[src/rtl/keccak_pkg.sv]
// -----------------------------------------------------------------------------
// keccak_pkg
// Shared definitions for the Keccak round sequencer:
//   ROUND_IDX_W        width of the round index (5 bits covers 0..23)
//   KECCAK_ROUNDS_MAX  rounds of the full Keccak-f[1600] permutation
//   kstate_e           sequencer FSM states
//   first_round()      first round index used for a given round count
// -----------------------------------------------------------------------------
package keccak_pkg;

   localparam int ROUND_IDX_W       = 5;
   localparam int KECCAK_ROUNDS_MAX = 24;

   localparam logic [ROUND_IDX_W-1:0] LAST_ROUND_IDX = ROUND_IDX_W'(KECCAK_ROUNDS_MAX - 1);

   typedef enum logic [1:0] {
      IDLE = 2'd0,
      RUN  = 2'd1,
      DONE = 2'd2
   } kstate_e;

   // Reduced-round variants use the tail of the index range, so the last
   // round is always index 23 regardless of the round count.
   function automatic logic [ROUND_IDX_W-1:0] first_round(input int nr);
      return ROUND_IDX_W'(KECCAK_ROUNDS_MAX - nr);
   endfunction

endpackage

[src/rtl/keccak_round_counter.sv]
// -----------------------------------------------------------------------------
// keccak_round_counter
// Round index register. Loads FIRST_ROUND, counts up on increment and flags
// the final round index.
// Ports:
//   i_clk   clock
//   i_rst   asynchronous active-high reset (counter returns to FIRST_ROUND)
//   i_load  reload FIRST_ROUND (wins over i_inc)
//   i_inc   advance the index by one
//   o_cnt   current round index
//   o_last  index is the final round (23)
// -----------------------------------------------------------------------------
module keccak_round_counter
   import keccak_pkg::*;
#(
   parameter logic [ROUND_IDX_W-1:0] FIRST_ROUND = '0
) (
   input  logic                   i_clk,
   input  logic                   i_rst,
   input  logic                   i_load,
   input  logic                   i_inc,
   output logic [ROUND_IDX_W-1:0] o_cnt,
   output logic                   o_last
);

   logic [ROUND_IDX_W-1:0] r_cnt;

   always_ff @(posedge i_clk or posedge i_rst) begin
      if (i_rst)       r_cnt <= FIRST_ROUND;
      else if (i_load) r_cnt <= FIRST_ROUND;
      else if (i_inc)  r_cnt <= r_cnt + 1'b1;
   end

   assign o_cnt  = r_cnt;
   assign o_last = (r_cnt == LAST_ROUND_IDX);

endmodule

[src/rtl/keccak_round_ctrl.sv]
// -----------------------------------------------------------------------------
// keccak_round_ctrl
// Round sequencer for the iterative Keccak-p[1600,NUM_ROUNDS] core. Accepts a
// start request, steps the round index FIRST_ROUND..23 one per cycle, then
// holds a completion flag until the consumer accepts it.
// Parameters:
//   NUM_ROUNDS      rounds per permutation, 1..24
// Configuration:
//   KECCAK_ROUND_ABORT_EN  adds abort_i, which cancels a run in RUN or DONE
// Ports:
//   clk_i, rst_i    clock, asynchronous active-high reset
//   start_valid_i   start request    / start_ready_o  high in IDLE
//   round_en_o      datapath applies a round this cycle
//   round_number_o  round index for the round-constant lookup
//   first_round_o   first RUN cycle  / last_round_o   final RUN cycle
//   done_valid_o    result stable    / done_ready_i   consumer accepts it
//   abort_i         (optional) cancel the current permutation
//   busy_o          high in RUN or DONE
// All outputs decode registered state only; no input-to-output paths.
// -----------------------------------------------------------------------------
module keccak_round_ctrl
   import keccak_pkg::*;
#(
   parameter int NUM_ROUNDS = 24
) (
   input  logic                   clk_i,
   input  logic                   rst_i,
   input  logic                   start_valid_i,
   output logic                   start_ready_o,
   output logic                   round_en_o,
   output logic [ROUND_IDX_W-1:0] round_number_o,
   output logic                   first_round_o,
   output logic                   last_round_o,
   output logic                   done_valid_o,
   input  logic                   done_ready_i,
`ifdef KECCAK_ROUND_ABORT_EN
   input  logic                   abort_i,
`endif
   output logic                   busy_o
);

   if (NUM_ROUNDS < 1 || NUM_ROUNDS > KECCAK_ROUNDS_MAX) begin : g_bad_rounds
      $error("keccak_round_ctrl: NUM_ROUNDS must be within 1..24");
   end

   localparam logic [ROUND_IDX_W-1:0] FIRST_ROUND = first_round(NUM_ROUNDS);

   kstate_e                r_state;
   logic [ROUND_IDX_W-1:0] w_cnt;
   logic                   w_last;
   logic                   w_start;
   logic                   w_abort;
   logic                   w_load;
   logic                   w_inc;

`ifdef KECCAK_ROUND_ABORT_EN
   assign w_abort = abort_i & (r_state != IDLE);
`else
   assign w_abort = 1'b0;
`endif

   assign w_start = (r_state == IDLE) & start_valid_i;

   // Reload on acceptance, on the final round (so cnt sits at FIRST_ROUND
   // throughout DONE/IDLE) and on abort; otherwise count while running.
   assign w_load = w_start | w_abort | ((r_state == RUN) & w_last);
   assign w_inc  = (r_state == RUN) & ~w_last;

   keccak_round_counter #(
      .FIRST_ROUND (FIRST_ROUND)
   ) u_cnt (
      .i_clk  (clk_i),
      .i_rst  (rst_i),
      .i_load (w_load),
      .i_inc  (w_inc),
      .o_cnt  (w_cnt),
      .o_last (w_last)
   );

   always_ff @(posedge clk_i or posedge rst_i) begin
      if (rst_i) begin
         r_state <= IDLE;
      end else begin
         case (r_state)
            IDLE: if (start_valid_i) r_state <= RUN;
            RUN: begin
               if (w_abort)     r_state <= IDLE;
               else if (w_last) r_state <= DONE;
            end
            DONE: begin
               // A start seen here is dropped; acceptance needs IDLE first.
               if (w_abort || done_ready_i) r_state <= IDLE;
            end
            default: r_state <= IDLE;
         endcase
      end
   end

   assign start_ready_o  = (r_state == IDLE);
   assign round_en_o     = (r_state == RUN);
   assign round_number_o = w_cnt;
   assign first_round_o  = (r_state == RUN) & (w_cnt == FIRST_ROUND);
   assign last_round_o   = (r_state == RUN) & w_last;
   assign done_valid_o   = (r_state == DONE);
   assign busy_o         = (r_state == RUN) | (r_state == DONE);

endmodule

[config.mk]
export PLATFORM = asap7
export DESIGN_NAME = keccak_round_ctrl
export DESIGN_NICKNAME = d
export VERILOG_FILES = /design/src/rtl/keccak_pkg.sv /design/src/rtl/keccak_round_counter.sv /design/src/rtl/keccak_round_ctrl.sv
export SDC_FILE = /design/constraint.sdc
export NUM_CORES = 1
export LEC_CHECK = 0
export BUFFER_PORTS_ARGS = -buffer_cell BUFx2_ASAP7_75t_R
export CAP_MARGIN = 20
export CORE_AREA = 2 2 6.1 6.3
export CORNER = BC
export CTS_CLUSTER_DIAMETER = 40
export DETAILED_ROUTE_END_ITERATION = 16
export DIE_AREA = 0 0 8.1 8.3
export GPL_TIMING_DRIVEN = 1
export RECOVER_POWER = 50
export SYNTH_ARGS = -nofsm -noshare
export SYNTH_HDL_FRONTEND = slang
export SYNTH_SLANG_ARGS = --single-unit
[constraint.sdc]
# times in ps, capacitances in fF
create_clock -name clk_i -period 230 [get_ports clk_i]
set_input_delay 57.5 -clock clk_i [delete_from_list [all_inputs] [get_ports clk_i]]
set_output_delay 57.5 -clock clk_i [all_outputs]
set_load 10 [all_outputs]
==> impl_results.md, run 1 <==
* Mapped Avg Cell Area at 0.1395 sq um
* Final Skew at 1.811 ps
* Top cells by area, synth: DFFASRHQNx1 (41%), AO21x1 (8.2%), AO22x1 (6.1%)
* Worst vdd ir at 8190 uV
* CP cell instances: NOR3x2 -> AND5x2 -> BUFx2
* Crit Path Max Fanout at 7
* PwrDens at 45230 nW/um^2
* CTS tree: done
* Logic pwr share at 58.7%
* Io pins at 15
* CP max stage delay at 62 ps
* Num CTS Buffers at 3
* Vias/cell at 5.050
* Wl on M2 at 45 microns
* DP Worst Slack at 35.98 ps
* Dominant cell type by area after synthesis: DFFASRHQNx1
* M3 Wirelength at 72 microns
* First-pass GRT wire length at 224 microns
* Via count at 505
* Yosys reg bits at 7
* Cells after synthesis at 46
* Clock group share of total power at 16.1%
* Post-DP HPWL at 111 microns
* Worst path required time at 173 ps
* GPL Wtd Cong at 0.5169
* Sequential cell area at 2.654 sq um
* Die Y at 8.300 microns
* Internal cell power at 0.0002014 W
* Lkg Pwr at 4.347 nW
* Arr. time, crit path at 170 ps
* CP max stage cell: DFFASRHQNx1
* Max frequency at 4405 MHz
* Seq pwr share at 25.2%
* Worst hold slack at 36.74 ps
* I/O Buffers at 14
* Switching share of power at 50.58%
* Most Used Layer, Global Route: M3
* M3 Track Usage GR at 5.617%
* Crit path kind: flop to output port
* Final hold violation count at 0
* Final Non-Filler Cells at 100
* Worst Hold Class: input pin to asynchronous set/reset pin
* Die Wd at 8.100 microns
* Util after Layout at 55.68%
* Initial DRT Pass Iterations at 2
* DR WL M4 at 10 microns
* Top-area cell type share of the netlist area at 41.36%
* Share of layout cells above drive strength 1 at 41.43%
* Post-synth ARST share at 100.0%
* # diodes at 0
* RSZ-0062 raised after global routing: no
* Routing usage on M2 at 4.854%
* CTS Sinks at 7
* Total gr overflow at 0
* Most used DFF post-synth: DFFASRHQNx1
* Minimum clock period at 227.0 ps
* Vias in the first global route at 466
* Area delta synth->final at 40.46%
* Seq/Total Area, Yosys at 41.36%
* Final net count at 75
* Yosys cell types at 19
* Worst relative slew slack at 83.52%
* Reg clk slew, reported paths at 13 ps
* Iter 0 DRT Violations at 3
* CTS H-tree depth at 1
* Fill cells at 89
* Post-route ant nets at 0
* Slew Limit Fails at 0
* Top cells by count, synth: DFFASRHQNx1 (7), AO21x1 (6), INVx1 (6)
* Root buffer cell: BUFx2
* DR WL/cell at 1.390 microns
* Gr usage total at 2.677%
* Setup TNS at 0 ps
* Setup violators final at 0
* Final WL at 139 microns
* Post-CTS Resized at 0
* Clock buffer depth at 2
* Setup bufs post-CTS at 0
* Most common cell in the netlist: DFFASRHQNx1
* Largest net degree at the start of global routing at 9
* Mapped Area at 6.415 sq um
* Least-Margin Pin Slew at 52.74 ps
* Initial core utilization at 39.64%
* Status: complete, no violations
* MaxCap Viol Count at 0
* Tcrit/Tclk final at 98.70%
* Residual DRC at 0
* Critical path capture point type: output port
* Startpoint types: flop
* Placed Cells at 96
* Latest clock arrival within the worst-skew pair at 28 ps
* Core Rows at 15
* Total die area at 67.23 sq um
* Multi-input logic area at 3.251 sq um
* CORE AREA at 16.18 sq um
* GRT M4 Usage at 0.7798%
* NetSw at 0.0002061 W
* Syn. warnings at 1
* Cts hold-fix bufs at 0
* Post-route worst setup slack at 2.982 ps
-- worst paths after layout --
check,depth (start not counted),to,slack (ps),start
hold / removal,2,u_cnt.o_cnt[2],37,rst_i
setup / recovery,3,last_round_o,3,u_cnt.o_cnt[0]
min in group clk_i,3,r_state[1],46,done_ready_i
hold reg to reg,2,r_state[0],63,r_state[0]
setup reg to reg,4,u_cnt.o_cnt[2],80,u_cnt.o_cnt[0]
max in group asynchronous,2,u_cnt.o_cnt[4],183,rst_i
-- critical path, delay by kind of cell (launching register included) --
kind / cells / cell delay, ps
buffers and inverters: 1 / 28
DFF: 1 / 62
and+or+nand+nor: 2 / 50
-- power groups by stage --
| stage | Clock, W | Combinational [W] | Sequential, W |
|---|---|---|---|
| after floorplan | 0 | 0.000200 | 0.000101 |
| after global placement | 0 | 0.000241 | 0.000103 |
| after detailed placement | 0 | 0.000240 | 0.000104 |
| after CTS | 0.0000663 | 0.000241 | 0.000103 |
| after global routing | 0.0000688 | 0.000247 | 0.000104 |
| final | 0.0000657 | 0.000239 | 0.000103 |
-- metal layers --
metal / vias to the layer above / share of wire (%)
M1: 199 / -
M2: 264 / 32
M3: 29 / 52
M4: 13 / 7.2
M5: 0 / 7.2
M6: 0 / 0
M7: - / 0
-- registers in the layout (all words and copies together), names as in the netlist --
register and count:
u_cnt.o_cnt 5, r_state 2
-- placed cells by master, fill, tap and decap left out --
| master | n |
|---|---|
| AND2x2 | 2 |
| AND3x1 | 4 |
| AND4x1 | 2 |
| AND4x2 | 1 |
| AND5x2 | 1 |
| AO21x1 | 6 |
| AO22x1 | 3 |
| BUFx12 | 1 |
| BUFx2 | 18 |
| DFFASRHQNx1 | 7 |
| INVx1 | 6 |
| INVx2 | 2 |
| NOR2x1 | 2 |
| NOR3x2 | 1 |
| OA211x2 | 1 |
| OAI21x1 | 2 |
| OR2x2 | 1 |
| OR2x4 | 1 |
| OR3x1 | 2 |
| TIEHIx1 | 7 |
-- area by class of cell --
type,instances,share of cell area (%)
clock buffers,4,5.016
inverters,8,4.207
multi-input cells,29,36.08
flip-flops and latches,7,29.45
well taps,30,9.709
tie cells,7,3.398
repair buffers,15,12.14
-- logic make-up (layout without fill, tap and decap cells) --
logic type      count (synthesis)  count (layout)  synth area share, %
simple gates                   17              17                30.91
compound gates                 12              12                19.77
buf+inv                         9              27                7.273
flops                           7               7                41.36
other cells                     1               7               0.6818
-- stage by stage --
| step | instance area, sq um | power [W] |
|---|---|---|
| 6_report | 9.010 | 0.0004075 |
| 4_1_cts | 9.025 | 0.0004106 |
| 3_3_place_gp | 8.573 | 0.0003441 |
| 2_1_floorplan | 6.678 | 0.0003003 |
| 3_5_place_dp | 8.573 | 0.0003441 |
| 5_1_grt | 9.010 | 0.0004204 |
Note: power is estimated with default switching activity, not from simulation.
==> inputs of run 2 (changes only) <==
--- a/config.mk
+++ b/config.mk
@@ -14,6 +14,7 @@
 export DIE_AREA = 0 0 8.1 8.3
 export GPL_TIMING_DRIVEN = 1
 export RECOVER_POWER = 50
+export REMOVE_ABC_BUFFERS = 1
 export SYNTH_ARGS = -nofsm -noshare
 export SYNTH_HDL_FRONTEND = slang
 export SYNTH_SLANG_ARGS = --single-unit
==> constraint.sdc (replaced) <==
# times in ps, capacitances in fF
create_clock -name clk_i -period 280 [get_ports clk_i]
set_input_delay 70 -clock clk_i [delete_from_list [all_inputs] [get_ports clk_i]]
set_output_delay 70 -clock clk_i [all_outputs]
set_load 10 [all_outputs]
==> run 2 against run 1 <==
  * Non-clock buffer count shrank 1
  * Count of clock-buffer cells in the layout unchanged
  * Hold slack gained 13 ps
  * Sequential share of layout area grew 1.4 points
  * Register-to-register slack better by 46 ps
  * Via count fell by 0.99%
  * Final cell count shrank 1.0%
  * Routed wire length decreased by 1.4%
  * Critical path depth did not move
  * First-iteration DRC count grew to 2.7 times the previous value
  * Power fell by 23%
  * Highest routed layer unchanged
==> impl_results.md, run 2 (synthesis gave the netlist of run 1 again) <==
* Status: complete, no violations
* Crit path kind: flop to output port
* NetSw at 0.0001662 W
* Lkg Pwr at 4.007 nW
* DP Worst Slack at 72.93 ps
* Clock group share of total power at 10.7%
* Post-DP HPWL at 113.7 microns
* DR WL M4 at 13 microns
* Post-route worst setup slack at 38.61 ps
* Num CTS Buffers at 3
* GPL Wtd Cong at 0.5053
* Seq pwr share at 27.2%
* Logic pwr share at 62.1%
* RSZ-0062 raised after global routing: no
* Post-CTS Resized at 0
* Total die area at 67.23 sq um
* Worst Hold Class: input pin to asynchronous set/reset pin
* Internal cell power at 0.0001457 W
* Iter 0 DRT Violations at 8
* DR WL/cell at 1.384 microns
* Fill cells at 97
* Arr. time, crit path at 171 ps
* Vias/cell at 5.051
* Core Rows at 15
* Wl on M2 at 47 microns
* Least-Margin Pin Slew at 61.44 ps
* Worst vdd ir at 5525 uV
* Reg clk slew, reported paths at 11 ps
* Via count at 500
* Cts hold-fix bufs at 0
* Setup violators final at 0
* Latest clock arrival within the worst-skew pair at 27 ps
* CORE AREA at 16.18 sq um
* First-pass GRT wire length at 221 microns
* Share of layout cells above drive strength 1 at 39.13%
* Post-route ant nets at 0
* Final hold violation count at 0
* Initial core utilization at 39.64%
* Die Wd at 8.100 microns
* Die Y at 8.300 microns
* MaxCap Viol Count at 0
* Total gr overflow at 0
* # diodes at 0
* Sequential cell area at 2.654 sq um
* Max frequency at 4143 MHz
* CTS H-tree depth at 1
* Setup TNS at 0 ps
* Worst path required time at 210 ps
* Most common library cell in the layout ignoring fill and taps: BUFx2
* Startpoint types: flop
* PwrDens at 36250 nW/um^2
* Most frequent cells in the layout: BUFx2 (18), DFFASRHQNx1 (7), TIEHIx1 (7)
* Root buffer cell: BUFx2
* CTS tree: done
* Multi-input logic area at 3.076 sq um
* Gr usage total at 2.635%
* Crit Path Max Fanout at 7
* Final WL at 137 microns
* Clock buffer depth at 2
* Residual DRC at 0
* Area delta synth->final at 34.10%
* Max reg flops at 5
* Slew Limit Fails at 0
* Setup bufs post-CTS at 0
* Final net count at 74
* Io pins at 15
* Minimum clock period at 241.4 ps
* M3 Wirelength at 64 microns
* Tcrit/Tclk final at 86.21%
* Final Skew at 1.211 ps
* Vias in the first global route at 505
* I/O Buffers at 14
* Worst relative slew slack at 80.80%
* Initial DRT Pass Iterations at 2
* Critical path capture point type: output port
* Largest net degree at the start of global routing at 11
* Switching share of power at 53.28%
* CTS Sinks at 7
run 2: worst max-delay path, cell delays in order (launching register included):
cell and delay [ps]:
DFFASRHQNx1 61, NOR3x2 15, AND5x1 36, BUFx2 29
run 2: per-stage QoR:
| stage | instances | hold slack [ps] | utilization [%] | total power [W] | cell area (sq um) |
|---|---|---|---|---|---|
| final | 99 | 50.18 | 53.15 | 0.0003119 | 8.602 |
| after global routing | 99 | 51.56 | 53.15 | 0.0003219 | 8.602 |
| after CTS | 99 | 50.71 | 54.23 | 0.0003161 | 8.777 |
| after detailed placement | 95 | 63.30 | 52.43 | 0.0002827 | 8.486 |
| after global placement | 95 | 62.85 | 52.43 | 0.0002824 | 8.486 |
| after floorplan | 51 | 58.06 | - | 0.0002462 | 6.590 |
run 2: metal layers:
metal / up-vias / global-route usage [%] / part of all wire (%)
M7: - / 0 / 0
M4: 13 / 1.560 / 9.5
M6: 0 / 0 / 0
M1: 197 / - / -
M2: 262 / 4.749 / 34
M3: 28 / 5.246 / 47
M5: 0 / 1.369 / 8.0
run 2: path summary, 6_finish.rpt:
check                      cells after the start        endpoint  slack, ps      startpoint
hold / removal                                 2  u_cnt.o_cnt[1]         50           rst_i
setup reg to reg                               4  u_cnt.o_cnt[2]        125  u_cnt.o_cnt[0]
setup / recovery                               3    last_round_o         39  u_cnt.o_cnt[0]
hold reg to reg                                2  u_cnt.o_cnt[1]         62      r_state[0]
max in group asynchronous                      2      r_state[1]        221           rst_i
min in group clk_i                             3      r_state[1]         59    done_ready_i
run 2: power by group through the flow:
stage,sequential (W),clock (W),combinational [W]
final,0.0000848,0.0000332,0.000194
after global routing,0.0000865,0.0000347,0.000201
after CTS,0.0000856,0.0000337,0.000197
after detailed placement,0.0000864,0,0.000196
after global placement,0.0000860,0,0.000196
after floorplan,0.0000836,0,0.000163
run 2: cell type report:
class / count / share of cell area, %
Sequential cell: 7 / 30.85
Tap cell: 30 / 10.17
Inverter: 8 / 4.407
Tie cell: 7 / 3.559
Timing Repair Buffer: 14 / 11.86
Multi-Input combinational cell: 29 / 35.76
Clock buffer: 4 / 3.390
==> inputs of run 3 (changes only) <==
--- a/config.mk
+++ b/config.mk
@@ -5,14 +5,16 @@
 export SDC_FILE = /design/constraint.sdc
 export NUM_CORES = 1
 export LEC_CHECK = 0
+export ABC_AREA = 1
 export BUFFER_PORTS_ARGS = -buffer_cell BUFx2_ASAP7_75t_R
 export CAP_MARGIN = 20
-export CORE_AREA = 2 2 6.1 6.3
+export CORE_MARGIN = 2
+export CORE_UTILIZATION = 45
 export CORNER = BC
 export CTS_CLUSTER_DIAMETER = 40
 export DETAILED_ROUTE_END_ITERATION = 16
-export DIE_AREA = 0 0 8.1 8.3
 export GPL_TIMING_DRIVEN = 1
+export PLACE_DENSITY = 0.73
 export RECOVER_POWER = 50
 export REMOVE_ABC_BUFFERS = 1
 export SYNTH_ARGS = -nofsm -noshare
==> constraint.sdc (replaced) <==
# times in ps, capacitances in fF
create_clock -name clk_i -period 195 [get_ports clk_i]
set_input_delay 48.75 -clock clk_i [delete_from_list [all_inputs] [get_ports clk_i]]
set_output_delay 48.75 -clock clk_i [all_outputs]
set_load 10 [all_outputs]
==> run 3 against run 2 <==
  * The flow now finishes with violations (setup timing)
  * Clock skew is 0.14 ps higher
  * Synthesized cell count grew 20%
  * Utilization grew 21 points
  * Die area is 2.7% lower
  * Setup slack worse by 46 ps
  * Routed wire length grew 15%
  * Final cell count up 20%
  * Count of clock-buffer cells in the layout is the same
  * Power increased by 86%
  * Synthesized area increased by 17%
==> impl_results.md, run 3 <==
* Status: finished with violations
* Failing checks: setup timing
* First-pass GRT wire length at 268 microns
* Util after Layout at 73.84%
* Largest net degree at the start of global routing at 8
* Vias/cell at 4.714
* Worst vdd ir at 10460 uV
* Yosys cell types at 22
* Max frequency at 4934 MHz
* Setup violators final at 2
* Cells after synthesis at 55
* Die Wd at 8.088 microns
* Most frequent cells in the layout: BUFx3 (15), BUFx2 (13), INVx1 (8)
* Initial DRT Pass Iterations at 2
* Final hold violation count at 0
* Worst relative slew slack at 86.31%
* Final WL at 158 microns
* Critical path capture point type: output port
* Via count at 561
* Most common library cell in the layout ignoring fill and taps: BUFx3
* Fill cells at 91
* Internal cell power at 0.0002724 W
* Residual DRC at 0
* Most common cell in the netlist: INVx1
* Mapped Area at 7.523 sq um
* R2R Setup Slk at 43 ps
* Share of layout cells above drive strength 1 at 48.35%
* CP max stage delay at 46 ps
* Core Rows at 14
* Final net count at 96
* Switching share of power at 53.04%
* Clock group share of total power at 8.1%
* Tcrit/Tclk final at 103.9%
* Arr. time, crit path at 154 ps
* Crit Reg-Reg Endpoint: u_cnt.o_cnt[4]
* CP max stage cell: DFFASRHQNx1
* Mapped Avg Cell Area at 0.1368 sq um
* Syn. warnings at 1
* NetSw at 0.0003077 W
* I/O Buffers at 14
* Largest family of logic cells by synthesized area: simple AND/OR/NAND/NOR gates
* Reg clk slew, reported paths at 11 ps
* Final Skew at 1.352 ps
* GPL Wtd Cong at 0.5341
* Io pins at 15
* CTS tree: done
* Root buffer cell: BUFx2
* Post-place instance area at 9.827 sq um
* Yosys reg bits at 7
* CTS Sinks at 7
* Worst Hold Class: input pin to asynchronous set/reset pin
* Area delta synth->final at 48.26%
* Crit Path Max Fanout at 5
* Clock buffer depth at 2
* Seq pwr share at 19.9%
* Top cells by area, synth: DFFASRHQNx1 (35%), OAI21x1 (9.3%), NOR2x1 (8.1%)
* Least-Margin Pin Slew at 43.80 ps
* R2r worst-path depth at 5
* RSZ-0062 raised after global routing: yes
* Num CTS Buffers at 3
* Top-area cell type share of the netlist area at 35.27%
* Total gr overflow at 0
* # diodes at 0
* Gr usage total at 3.211%
* Reg-to-Reg Start: r_state[1]
* Post-synthesis compound-gate area fraction at 16.47%
* CORE AREA at 15.10 sq um
* Crit path kind: flop to output port
* Post-route cell area at 11.15 sq um
* Minimum clock period at 202.7 ps
* CTS H-tree depth at 1
* MaxCap Viol Count at 0
* Initial core utilization at 49.80%
* PwrDens at 52020 nW/um^2
* Post-route ant nets at 0
* CP cell instances: BUFx3 -> NOR2x2 -> AND4x2 -> BUFx6f
* DR WL/cell at 1.328 microns
* Lkg Pwr at 6.704 nW
* Slew Limit Fails at 0
* Vias in the first global route at 581
* Worst hold slack at 29.05 ps
* Crit. Startpoint: r_state[0]
* Worst path required time at 146 ps
* Worst Path Buf+Inv at 2
* Adder-cell share of the synthesized area at 0%
* Seq/Total Area, Yosys at 35.27%
* Latest clock arrival within the worst-skew pair at 27 ps
* Post-synthesis simple-gate area fraction at 35.47%
* CP endpoint: first_round_o
* Dominant cell type by area after synthesis: DFFASRHQNx1
* Top cell family by delay on the critical path: flip-flops
* Post-synthesis xor/xnor area fraction at 2.132%
* Post-synth ARST share at 100.0%
* Post-DP HPWL at 123.6 microns
* Startpoint types: flop
* Setup TNS at -12.88 ps
* Most used DFF post-synth: DFFASRHQNx1
* Top cells by count, synth: INVx1 (8), DFFASRHQNx1 (7), NOR2x1 (7)
* WP depth at 4
* Iter 0 DRT Violations at 3
* Max reg flops at 5
* Logic pwr share at 72.0%
* Die Y at 8.088 microns
* Post-route worst setup slack at -7.664 ps
* Total die area at 65.42 sq um
-- run 3: cell count changes after synthesis, moves of 4 or more --
cell     delta
AO21x1      -5
NAND2x1     +6
NOR2x1      +5
OAI21x1     +4
-- run 3: worst min-delay path by stage --
| stage | start | endpoint | slack, ps | cells after the start |
|---|---|---|---|---|
| 3_5_place_dp | rst_i | u_cnt.o_cnt[0] | 57 | 2 |
| 6_report | rst_i | u_cnt.o_cnt[0] | 29 | 2 |
| 4_1_cts | rst_i | u_cnt.o_cnt[0] | 29 | 2 |
| 3_3_place_gp | rst_i | u_cnt.o_cnt[0] | 57 | 2 |
| 5_1_grt | rst_i | u_cnt.o_cnt[0] | 28 | 2 |
| 2_1_floorplan | rst_i | r_state[0] | 46 | 1 |
-- run 3: power groups by stage --
stage	Clock, W	Combinational, W	Sequential (W)
4_1_cts	0.0000476	0.000412	0.000116
5_1_grt	0.0000502	0.000433	0.000118
2_1_floorplan	0	0.000286	0.000130
3_5_place_dp	0	0.000367	0.000121
3_3_place_gp	0	0.000365	0.000121
6_report	0.0000467	0.000418	0.000116
-- run 3: final cells by class --
cell class / count / area (sq um) / share of cell area, %
clock buffer: 4 / 0.2916 / 2.614
inverter: 11 / 0.6124 / 5.490
multi-input combinational: 35 / 4.068 / 36.47
sequential: 7 / 2.654 / 23.79
tap: 28 / 0.8165 / 7.320
tie: 7 / 0.3062 / 2.745
timing repair buffer: 27 / 2.406 / 21.57
-- run 3: cell families after synthesis --
group                  count (synthesis)
AO/OA/AOI/OAI                         11
buffers and inverters                 12
other                                  1
AND/OR/NAND/NOR                       23
XOR/XNOR                               1
flip-flops                             7
-- run 3: what timing repair did --
action	CTS	global route
setup buffers	7	2
resized for setup	10	1
endpoints found under the hold margin	0	0
cloned	0	0
endpoints found under the setup margin	4	5
hold buffers	0	0
pin swaps	2	0
-- run 3: per-stage QoR --
stage	instances	power, W	setup slack (ps)
after global routing	119	0.0006009	-12.02
after CTS	117	0.0005753	-8.239
final	119	0.0005802	-7.664
after detailed placement	106	0.0004875	11.71
after global placement	106	0.0004861	13.34
after floorplan	60	0.0004166	-5.389
-- run 3: per-layer routing --
metal	routed length (microns)	global-route usage [%]
M2	63	6.240
M3	72	5.891
M4	13	1.843
M5	8	1.803
M6	0	0
M7	0	0
